### src/rtl/uart_tx.sv
// Double-buffered UART transmitter on an 8x bit-rate clock: programmable data
// width (1..16) and optional even/odd parity.
//
// state  | meaning
// IDLE   | line high, waiting for the holding register to fill
// START  | start bit (low)
// DATA   | data bits, LSB first
// PARITY | parity bit, computed when the word was loaded
// STOP   | stop bit (high); done pulses on its last cycle
module uart_tx (
    input  logic        clock_x8,
    input  logic        reset,
    input  logic [1:0]  parity,
    input  logic [3:0]  width,
    input  logic        wr,
    input  logic [15:0] bits,
    output logic        out,
    output logic        ready,
    output logic        busy,
    output logic        done
);

    typedef enum logic [2:0] {
        S_IDLE,
        S_START,
        S_DATA,
        S_PARITY,
        S_STOP
    } state_t;

    state_t      r_state;
    logic [2:0]  r_step;
    logic [15:0] r_hold;
    logic [15:0] r_shift;
    logic [3:0]  r_last;
    logic [3:0]  r_bitcnt;
    logic        r_par_en;
    logic        r_par_bit;
    logic        r_out;
    logic        r_ready;
    logic        r_busy;
    logic        r_done;

    logic        w_accept;
    logic        w_load;
    logic [15:0] w_src;
    logic [15:0] w_mask;
    logic        w_par;

    assign w_accept = wr && r_ready;
    // A write landing on the final stop edge goes straight into the shifter
    // so the next start bit follows without an idle cycle.
    assign w_load   = ((r_state == S_IDLE) && !r_ready) ||
                      ((r_state == S_STOP) && (r_step == 3'd0) && (!r_ready || wr));
    assign w_src    = r_ready ? bits : r_hold;
    assign w_mask   = (width == 4'd0) ? 16'hFFFF : ~(16'hFFFF << width);
    assign w_par    = (^(w_src & w_mask)) ^ parity[0];

    always_ff @(posedge clock_x8 or negedge reset) begin
        if (!reset) begin
            r_state   <= S_IDLE;
            r_step    <= 3'd0;
            r_hold    <= 16'h0000;
            r_shift   <= 16'h0000;
            r_last    <= 4'd0;
            r_bitcnt  <= 4'd0;
            r_par_en  <= 1'b0;
            r_par_bit <= 1'b0;
            r_out     <= 1'b1;
            r_ready   <= 1'b1;
            r_busy    <= 1'b0;
            r_done    <= 1'b0;
        end else begin
            r_done <= 1'b0;
            if (w_accept && !w_load) begin
                r_hold  <= bits;
                r_ready <= 1'b0;
            end
            if (w_load) begin
                r_shift   <= w_src;
                r_last    <= width - 4'd1;
                r_par_en  <= parity[1];
                r_par_bit <= w_par;
                r_state   <= S_START;
                r_step    <= 3'd7;
                r_out     <= 1'b0;
                r_busy    <= 1'b1;
                r_ready   <= 1'b1;
            end else begin
                case (r_state)
                    S_IDLE: begin
                    end
                    S_START: begin
                        if (r_step == 3'd0) begin
                            r_state  <= S_DATA;
                            r_step   <= 3'd7;
                            r_out    <= r_shift[0];
                            r_bitcnt <= 4'd0;
                        end else begin
                            r_step <= r_step - 3'd1;
                        end
                    end
                    S_DATA: begin
                        if (r_step == 3'd0) begin
                            r_step <= 3'd7;
                            if (r_bitcnt == r_last) begin
                                if (r_par_en) begin
                                    r_state <= S_PARITY;
                                    r_out   <= r_par_bit;
                                end else begin
                                    r_state <= S_STOP;
                                    r_out   <= 1'b1;
                                end
                            end else begin
                                r_shift  <= {1'b0, r_shift[15:1]};
                                r_out    <= r_shift[1];
                                r_bitcnt <= r_bitcnt + 4'd1;
                            end
                        end else begin
                            r_step <= r_step - 3'd1;
                        end
                    end
                    S_PARITY: begin
                        if (r_step == 3'd0) begin
                            r_state <= S_STOP;
                            r_step  <= 3'd7;
                            r_out   <= 1'b1;
                        end else begin
                            r_step <= r_step - 3'd1;
                        end
                    end
                    S_STOP: begin
                        if (r_step == 3'd0) begin
                            r_state <= S_IDLE;
                            r_busy  <= 1'b0;
                            r_out   <= 1'b1;
                        end else begin
                            r_step <= r_step - 3'd1;
                            if (r_step == 3'd1)
                                r_done <= 1'b1;
                        end
                    end
                    default: begin
                        r_state <= S_IDLE;
                    end
                endcase
            end
        end
    end

    assign out   = r_out;
    assign ready = r_ready;
    assign busy  = r_busy;
    assign done  = r_done;

endmodule

### config.mk
export PLATFORM = asap7
export DESIGN_NAME = uart_tx
export DESIGN_NICKNAME = d
export VERILOG_FILES = /design/src/rtl/uart_tx.sv
export SDC_FILE = /design/constraint.sdc
export NUM_CORES = 1
export LEC_CHECK = 0
export BUFFER_PORTS_ARGS = -buffer_cell BUFx4_ASAP7_75t_R
export CELL_PAD_IN_SITES_DETAIL_PLACEMENT = 1
export CELL_PAD_IN_SITES_GLOBAL_PLACEMENT = 1
export CORE_ASPECT_RATIO = 1.75
export CORE_UTILIZATION = 45
export CORNER = WC
export CTS_BUF_LIST = BUFx2_ASAP7_75t_R BUFx4_ASAP7_75t_R BUFx8_ASAP7_75t_R
export CTS_CLUSTER_DIAMETER = 10
export CTS_CLUSTER_SIZE = 25
export DETAILED_ROUTE_END_ITERATION = 7
export GPL_TIMING_DRIVEN = 0
export MAX_ROUTING_LAYER = M5
export PLACE_DENSITY_LB_ADDON = 0.1
export SYNTH_ARGS = -nofsm -noshare
export SYNTH_HDL_FRONTEND = slang
export SYNTH_SLANG_ARGS = --single-unit
### constraint.sdc
# times in ps, capacitances in fF
create_clock -name clock_x8 -period 460 [get_ports clock_x8]
set_input_delay 46 -clock clock_x8 [delete_from_list [all_inputs] [get_ports clock_x8]]
set_output_delay 46 -clock clock_x8 [all_outputs]
set_load 5 [all_outputs]
Yosys cells after proc, flatten, opt, wreduce, memory -nomap -nowiden --
Index checks and enable logic that the tools add are counted.
Operators by class: shift operators 1, eq/ne operators 18, muxes and demuxes 38, reductions and logical operators 28, bitwise logic cells 4, add/sub/neg operators 3
Operators with widths (count):
- 16-bit two-way mux | 6
- 3-bit two-way mux | 10
- 16-bit AND | 1
- 16-bit inverter | 1
- 16-bit parity | 1
- 16-bit by 4-bit left shift with 16-bit output (first input constant) | 1
- 1-bit two-way mux | 15
- 3-bit != test (second input constant) | 5
- 3-bit one-hot mux with 5 select lines | 1
- 4-bit two-way mux | 3
- 2-bit != test (second input constant) | 5
- 2-bit nonzero test | 5
- 4-bit one-hot mux with 2 select lines | 1
- 3-bit by 1-bit == test with 1-bit output (second input constant) | 2
- 3-bit by 2-bit == test with 1-bit output (second input constant) | 2
- 3-bit zero test | 2
- 3-bit one-hot mux with 2 select lines | 1
- 6-bit AND reduction | 1
- 1-bit logical AND | 5
- 5-bit AND reduction | 1
- 4-bit by 1-bit adder with 4-bit output (second input constant) | 1
- 4-bit == test | 1
- 4-bit zero test | 1
- 2-bit AND reduction | 2
- other kinds (16) | 18
Storage, ports and cells: output and inout port bits 4, bits of input ports 25, flip-flop bits (word level) 52

Logic depth before layout (Yosys ltp) --
Gate-level depths: netlist (run 1).
word-level depth 8, mapped depth 9

Worst setup path before layout (run 1) --
OpenSTA, ideal clock, no wires.
path type reg-to-reg, from register r_ready, in the netlist ready, to register r_par_bit, setup time 11.0 ps, cell stages (with the launch flop) 10, data required time 449.0 ps, slack -63.0 ps, arrival time 512.0 ps, path through DFFASRHQNx1 > INVx4 > BUFx4f > NAND2x1 > OA211x2 > OA22x2 > OR3x1 > OA211x2 > OR4x1 > AO31x2
On the way: cells in the longest elaborated chain, start to end 4, elaborated cells on any way between the ends 9
Ends and longest elaborated chain:
- start, declared | RTL line 40 | logic r_ready;
- start signal, assigned | RTL line 70 | r_ready <= 1'b1;
- start signal, assigned | RTL line 77 | r_ready <= 1'b0;
- start signal, assigned | RTL line 88 | r_ready <= 1'b1;
- 16-bit two-way mux / 1-bit zero test (equally long branches) | RTL line 55, 53, 54
- 16-bit AND / 1-bit logical OR (equally long branches) | RTL line 57, 54
- 16-bit parity / 1-bit logical AND (equally long branches) | RTL line 57, 54
- 1-bit XOR / 1-bit logical OR (equally long branches) | RTL line 57, 53
- end signal, assigned | RTL line 83 | r_par_bit <= w_par;
- end, declared | RTL line 38 | logic r_par_bit;
Parallel ways exist; a longest one is shown, timed or not. A chain may end at the register's enable or synchronous reset.

Worst setup path in the final report (run 1) --
Ends and elaborated chain as after synthesis.

==> results of run 1 <==
what timing repair did:
item	CTS	global route
gates resized for setup	14	3
endpoints found under the setup margin	42	14
pin swaps	9	3
endpoints found under the hold margin	67	0
cloned	0	0
setup buffers	26	3
hold buffers	19	0
flip-flops by register name, indices dropped and copies added, names as in the netlist:
signal and cells:
r_hold 16, r_shift 16, r_bitcnt 4, r_last 4, r_state 3, r_step 3, busy 1, done 1
out 1, r_par_bit 1, r_par_en 1, ready 1
logic make-up (layout without fill, tap and decap cells):
kind of cell | after synthesis | after routing
and+or+nand+nor | 158 | 158
xor gates and xnor gates | 7 | 7
buffers and inverters | 48 | 132
DFF | 52 | 52
other | 1 | 52
AOI/OAI and AO/OA | 115 | 115
area by class of cell:
type | count | share of cell area, %
clock inverters | 2 | 0.2955
clock buffers | 6 | 0.9093
multi-input cells | 280 | 44.46
inverters | 28 | 2.000
plain buffers | 20 | 3.273
flip-flops and latches | 52 | 30.73
tie cells | 52 | 3.546
well taps | 102 | 4.637
repair buffers | 76 | 10.14
per-stage QoR:
step / hold slack [ps] / setup slack [ps]
finish: 11.23 / -68.73
global route: 8.603 / -75.51
CTS: 11.51 / -62.26
detailed placement: 76.43 / -95.32
global placement: 76.77 / -91.34
floorplan: 3.158 / -57.60
where the power goes:
group          switching (mW)  internal (mW)  total (mW)
Sequential             0.0306          0.173       0.203
Clock                  0.0360         0.0192      0.0552
Combinational           0.209          0.227       0.436
synthesized netlist by cell type, types with 6 or more instances:
master | instances | area (sq um)
BUFx2 | 15 | 1.094
NOR2x1 | 30 | 2.624
OR2x2 | 16 | 1.400
OA211x2 | 10 | 1.166
XOR2x2 | 6 | 0.9623
OAI21x1 | 6 | 0.6998
AND2x2 | 20 | 1.750
OA21x2 | 20 | 2.041
DFFASRHQNx1 | 52 | 19.71
AND3x1 | 22 | 1.925
OR3x1 | 13 | 1.137
NAND2x1 | 38 | 3.324
AO21x1 | 42 | 3.674
OR4x1 | 6 | 0.6124
AND4x1 | 6 | 0.6124
INVx1 | 27 | 1.181
AOI21x1 | 10 | 1.166
worst paths after layout:
kind	from	endpoint	slack, ps	cells past startpoint
min reg2reg	busy$_DFFE_PN0P_	busy$_DFFE_PN0P_	102	2
max	ready$_DFFE_PN1P_	r_par_bit$_DFFE_PN0P_	-69	9
min in group asynchronous	reset	r_bitcnt[3]$_DFFE_PN0P_	14	2
min	parity[1]	r_par_en$_DFFE_PN0P_	11	3
max reg2reg	ready$_DFFE_PN1P_	r_par_bit$_DFFE_PN0P_	-69	9
max in group asynchronous	reset	ready$_DFFE_PN1P_	352	2
routing by layer:
layer / vias up / global-route usage, % / routed length, um
M1: 1547 / - / -
M2: 2232 / 15.94 / 379
M3: 111 / 24.94 / 762
M4: 20 / 1.429 / 44
M5: 0 / 2.096 / 24
M6: 0 / - / 0
M7: - / - / 0
worst max-delay path: cells and delay by family, from the launching register on:
family	cells	cell delay (ps)
simple gates	4	188
flops	1	115
compound gates	3	159
buf+inv	2	68
==> out/metrics.cfg, run 1 <==
[route]
antenna_left = 0
wl_per_cell_um = 1.958
drtPass1Iterations = 3
drc_errors = 0
routed_wl_mm = 1.210
vias = 3910
drt_iter0_drc = 62
viasPerCell = 6.327

[global_route]
grt_usage_pct = 12.31
grt_pass1_vias = 4088
grt_pass1_wl_mm = 1.936
grt_overflow_total = 0
grt_max_degree = 53

[synthesis]
synth-xor-area-share_pct = 2.206
ys_ff_latch = 52
synthesis.instances = 381
syn_area_sq_um = 50.90
synth_comb_area_leader = simple AND/OR/NAND/NOR gates
synth-main-ff-cell = DFFASRHQNx1
yosysSeqAreaShare_pct = 38.73
yosysWarnings = 1
synth-async-reset-ratio_pct = 100.0
synthAdderAreaFrac_pct = 0
synth_cell_types = 37
yosys.area_share.simple_pct = 28.16
syn_area_per_cell_sq_um = 0.1336
synth-compound-area-share_pct = 25.09

[placement]
place_area_sq_um = 59.18
port_buffers = 28
placed_cells = 562
hpwl_um = 901.1
gp_congestion = 0.6060

[worst_setup_path]
path_class = flip-flop to flip-flop
cp_slowest_cell = DFFASRHQNx1
cp_max_fo = 10
required_ps = 551
path_cells = INVx4 -> BUFx6f -> OR2x2 -> AND2x2 -> OA33x2 -> OR3x1 -> OA211x2 -> OR4x1 -> AO31x2
start_kind = flip-flop
worstPathArrival_ps = 619
endpoint_kind = flip-flop
max_stage_delay_ps = 115

[layout]
syn2layout_area_growth_pct = 26.01
fill_cells = 846
fin_util_pct = 58.28
fin_cells = 618
area.sequential_sq_um = 19.71
drive_above_1_share_pct = 37.02
diodes = 0
layout_common_cells = 52 x DFFASRHQNx1, 52 x TIEHIx1, 51 x BUFx2, 42 x AO21x1, 37 x NAND2x1
fin_area_sq_um = 64.14
multi_input_area_sq_um = 28.52
num-nets-final = 540

[run_status]
violations = setup timing
outcome = finished, violations left

[clocking]
htreeDepth = 2
clk_path_buf_depth = 2
cts_tree = done
clk_latency_ps = 88
root_buffer = BUFx4
cts.sinks = 52
cts_buffers = 5
clk_pin_slew_ps = 49

[sta]
post-route-period-util_pct = 114.9
maxSlewViolCount = 0
hold_viol = 0
clock-skew-final_ps = 8.198
period_minus_slack_ps = 528.7
setup_ws_ps = -68.73
fin_setup_tns_ps = -74.93
rsz0062_at_grt = true
setup_viol = 2
relSlewSlack_pct = 39.34
max_slew.worst_pin.slew_ps = 194.1
fmax_ghz = 1.891

[floorplan]
dieArea_sq_um = 161.3
core_sq_um = 110.1
start_util_pct = 46.25
die_h_um = 16.07
num_rows = 51
ios = 29
die_w_um = 10.04

[pwr]
p_total_mw = 0.6946
p_per_area_mw_per_mm2 = 10830
ir_worst_vdd_uv = 2464
leakagePower_nw = 651.5

[job]
drv_cap = 0

[hold_path]
hp-class = primary input to flip-flop

(Power assumes the default switching activity.)
==> run 2: changes to the inputs <==
CORE_UTILIZATION = 44   (was 45)
CTS_BUF_LIST = BUFx16f_ASAP7_75t_R   (was BUFx2_ASAP7_75t_R BUFx4_ASAP7_75t_R BUFx8_ASAP7_75t_R)
==> out/metrics.cfg, run 2 (synthesis gave the netlist of run 1 again) <==
[run_status]
outcome = finished, violations left
violations = setup timing

[layout]
top_regs = r_hold (16), r_shift (16)
syn2layout_area_growth_pct = 26.95
drive_above_1_share_pct = 36.06
num-nets-final = 527
fin_cells = 606
layout_common_cells = 52 x DFFASRHQNx1, 52 x TIEHIx1, 41 x AO21x1, 36 x NAND2x1, 33 x BUFx2
diodes = 0

[global_route]
use_m2_pct = 16.58
m4_usage_pct = 1.088
grt_pass1_wl_mm = 1.922
grt_pass1_vias = 3949
grt_max_degree = 53
grt_use_m3_pct = 24.25
grt_usage_pct = 12.22
top_usage_layer = M3
grt_overflow_total = 0

[floorplan]
dieArea_sq_um = 164.4
ios = 29
core_sq_um = 113.7
die_h_um = 16.23
start_util_pct = 44.76
num_rows = 52
die_w_um = 10.13

[worst_setup_path]
rr_startpoint = ready$_DFFE_PN1P_
path_class = flip-flop to flip-flop
worstPathArrival_ps = 573
endpoint_kind = flip-flop
required_ps = 509
timing.rr.end = r_par_bit$_DFFE_PN0P_
start_kind = flip-flop
r2r_cells = 9
r2r_slack_ps = -64
cp_max_fo = 6

[pwr]
leakagePower_nw = 677.7
p_per_area_mw_per_mm2 = 11710
p_total_mw = 0.7567
ir_worst_vdd_uv = 2902

[placement]
hpwl_um = 914.2
dp_slack_ps = -92.86
port_buffers = 28
placed_cells = 564
gp_congestion = 0.5793

[clocking]
clk_pin_slew_ps = 18
cts_buffers = 5
root_buffer = BUFx16f
clk_latency_ps = 58
cts_tree = done
clk_path_buf_depth = 2
htreeDepth = 2
cts.sinks = 52

[sta]
maxSlewViolCount = 0
post-route-period-util_pct = 113.9
fmax_ghz = 1.909
relSlewSlack_pct = 37.96
period_minus_slack_ps = 523.8
max_slew.worst_pin.slew_ps = 198.5
setup_ws_ps = -63.84
setup_viol = 1
rsz0062_at_grt = true
fin_setup_tns_ps = -63.84
hold_viol = 0
clock-skew-final_ps = 4.688

[route]
viasPerCell = 6.409
drtPass1Iterations = 3
drt_iter0_drc = 63
wl_per_cell_um = 2.017
routed_wl_mm = 1.222
drc_errors = 0
antenna_left = 0
vias = 3884

[hold_path]
whs_path_depth = 2
holdCritStartpoint = wr
min_to = ready$_DFFE_PN1P_
hp-class = primary input to flip-flop

[job]
drv_cap = 0

## run 2: changes by cell type in the layout (fill, tap and decap cells not counted), sizes merged
cell | previous run | this run
BUF | 102 | 88
## run 2: layout make-up
class                   instances  area (sq um)
fillers                       826         49.11
multi-input cells             280         28.69
flip-flops and latches         52         19.71
repair buffers                 64         5.788
well taps                     104         3.033
tie cells                      52         2.274
plain buffers                  19         2.070
clock buffers                   5         1.604
inverters                      28         1.298
clock inverters                 2        0.1458
## run 2: what timing repair did
action / 4_1_cts / 5_1_grt
hold endpoints to repair: 0 / 0
gates cloned: 1 / 0
hold buffers: 0 / 0
endpoints found under the setup margin: 41 / 22
setup buffers: 27 / 8
gates resized for setup: 18 / 12
pin swaps: 11 / 6
## run 2: how the worst max path moves through the flow
stage / slack (ps) / cells after the start / to / from
6_report: -64 / 9 / r_par_bit$_DFFE_PN0P_ / ready$_DFFE_PN1P_
4_1_cts: -60 / 9 / r_par_bit$_DFFE_PN0P_ / ready$_DFFE_PN1P_
3_5_place_dp: -93 / 9 / r_par_bit$_DFFE_PN0P_ / ready$_DFFE_PN1P_
3_3_place_gp: -92 / 9 / r_par_bit$_DFFE_PN0P_ / ready$_DFFE_PN1P_
5_1_grt: -77 / 10 / r_par_bit$_DFFE_PN0P_ / ready$_DFFE_PN1P_
2_1_floorplan: -58 / 9 / r_par_bit$_DFFE_PN0P_ / ready$_DFFE_PN1P_
## run 2: worst max-delay path, cell delays in order, from the launching register on
cell	delay [ps]
DFFASRHQNx1	104
INVx4	31
BUFx6f	37
OR2x2	39
OA211x2	54
OA22x2	45
OR3x1	46
OA211x2	62
OR4x1	63
AO31x2	31
## run 2: per-stage QoR
stage	hold WS [ps]	utilization, %	instance area, sq um
5_1_grt	14.55	56.82	64.62
3_5_place_dp	77.44	52.09	59.24
6_report	15.08	56.82	64.62
3_3_place_gp	76.98	52.09	59.24
2_1_floorplan	3.158	-	53.35
4_1_cts	14.13	55.97	63.66
## run 2: report_power, final
| part | internal (mW) | switching, mW |
|---|---|---|
| Combinational | 0.238 | 0.211 |
| Sequential | 0.174 | 0.0324 |
| Clock | 0.0601 | 0.0395 |
| Total | 0.473 | 0.283 |
## run 2: per-layer routing
metal	wire length, um	up-vias
M7	0	-
M6	0	0
M5	25	0
M4	48	27
M3	754	131
M2	394	2206
M1	-	1520
==> run 3: changes to the inputs <==
CORE_UTILIZATION = 50   (was 44)
clock period = 640 ps   (was 460 ps; I/O delays follow)
==> out/metrics.cfg, run 3 (synthesis gave the netlist of run 1 again) <==
[layout]
drive_above_1_share_pct = 29.12
num-nets-final = 492
diodes = 0
layout_common_cells = 52 x DFFASRHQNx1, 52 x TIEHIx1, 42 x AO21x1, 38 x NAND2x1, 30 x NOR2x1
multi_input_area_sq_um = 28.23
syn2layout_area_growth_pct = 19.05
top_regs = r_hold (16), r_shift (16)
fill_cells = 763
area.sequential_sq_um = 19.71

[route]
antenna_left = 0
dr_wl_m4_um = 50
vias = 3757
wl_m2_um = 366
routed_wl_mm = 1.157
drt_iter0_drc = 63
top_signal_layer_used = M5
drtPass1Iterations = 2
wl_per_cell_um = 2.048
routed-wl-m3_um = 704
viasPerCell = 6.650
drc_errors = 0

[sta]
max_slew.worst_pin.slew_ps = 208.0
fmax_ghz = 1.754
relSlewSlack_pct = 34.99
holdWs_ps = 32.89
hold_viol = 0
clock-skew-final_ps = 4.578
rsz0062_at_grt = false
setup_ws_ps = 69.91
fin_setup_tns_ps = 0
period_minus_slack_ps = 570.1
maxSlewViolCount = 0
setup_viol = 0
post-route-period-util_pct = 89.08

[clocking]
cts.sinks = 52
cts_tree = done
root_buffer = BUFx16f
clk_pin_slew_ps = 18
clk_path_buf_depth = 2
hold_buffers = 0
clk_latency_ps = 58
htreeDepth = 2
cts.repair.resized = 0
cts_buffers = 5
postCtsSetupBuffers = 0

[global_route]
grt_overflow_total = 0
grt_usage_pct = 12.93
grt_pass1_wl_mm = 1.796
grt_max_degree = 53
grt_pass1_vias = 3719

[floorplan]
dieArea_sq_um = 147.7
die_h_um = 15.35
start_util_pct = 50.89
die_w_um = 9.626
core_sq_um = 100.0
num_rows = 49
ios = 29

[pwr]
leakagePower_nw = 585.2
p_per_area_mw_per_mm2 = 8384
ir_worst_vdd_uv = 2276

[worst_setup_path]
required_ps = 667
cp_max_fo = 10
endpoint_kind = flip-flop
start_kind = flip-flop
r2r_slack_ps = 70
path_class = flip-flop to flip-flop
worstPathArrival_ps = 597

[run_status]
outcome = complete, no violations

[placement]
port_buffers = 28
dp_slack_ps = 74.98
hpwl_um = 919.5
gp_congestion = 0.5998

[hold_path]
hp-class = primary input to flip-flop

[job]
drv_cap = 0

[run 3: cell types whose count changed in the layout (fill, tap and decap cells not counted), sizes merged]
cell	before	now
BUF	88	53
[run 3: stage by stage]
stage / util, % / cell area, sq um / total power [mW] / instances
floorplan: - / 53.13 / 0.3952 / 432
global placement: 58.83 / 58.84 / 0.4302 / 558
detailed placement: 58.83 / 58.84 / 0.4362 / 558
CTS: 60.58 / 60.59 / 0.5087 / 565
global route: 60.58 / 60.59 / 0.5264 / 565
finish: 60.58 / 60.59 / 0.5080 / 565
[run 3: cell type report]
type | instances | share of cell area (%)
clock inverters | 2 | 0.2406
clock buffers | 5 | 2.647
inverters | 28 | 2.093
plain buffers | 20 | 2.719
multi-input cells | 280 | 46.58
repair buffers | 28 | 4.716
flip-flops and latches | 52 | 32.53
tie cells | 52 | 3.754
well taps | 98 | 4.716
[run 3: worst max-delay path, cell delays in order (launching register included)]
cell	delay [ps]
DFFASRHQNx1	128
INVx4	38
BUFx4f	51
NOR2x1	33
OR3x1	67
NAND3x1	36
AO221x1	59
AND4x1	58
OR4x1	35
AO31x2	31
[run 3: per-layer routing]
metal	vias to the layer above	track usage (%)
M4	27	1.368
M7	-	-
M1	1450	-
M3	135	25.51
M2	2145	17.15
M6	0	-
M5	0	2.988
[run 3: path summary, 6_finish.rpt]
| kind | start | to | depth (start not counted) |
|---|---|---|---|
| max in group asynchronous | reset | ready$_DFFE_PN1P_ | 1 |
| worst min register to register | r_last[0]$_DFFE_PN0P_ | r_last[0]$_DFFE_PN0P_ | 1 |
| min in group asynchronous | reset | r_bitcnt[3]$_DFFE_PN0P_ | 1 |
| worst min-delay path | wr | ready$_DFFE_PN1P_ | 2 |
| worst max-delay path | ready$_DFFE_PN1P_ | r_par_bit$_DFFE_PN0P_ | 9 |
| worst max register to register | ready$_DFFE_PN1P_ | r_par_bit$_DFFE_PN0P_ | 9 |
[run 3: power by group]
| part | internal [mW] | leakage [nW] | switching, mW | total (mW) |
|---|---|---|---|---|
| Sequential | 0.125 | 122 | 0.0287 | 0.154 |
| Combinational | 0.144 | 426 | 0.138 | 0.282 |
| Clock | 0.0432 | 37.5 | 0.0284 | 0.0717 |
| Total | 0.313 | 585 | 0.195 | 0.508 |
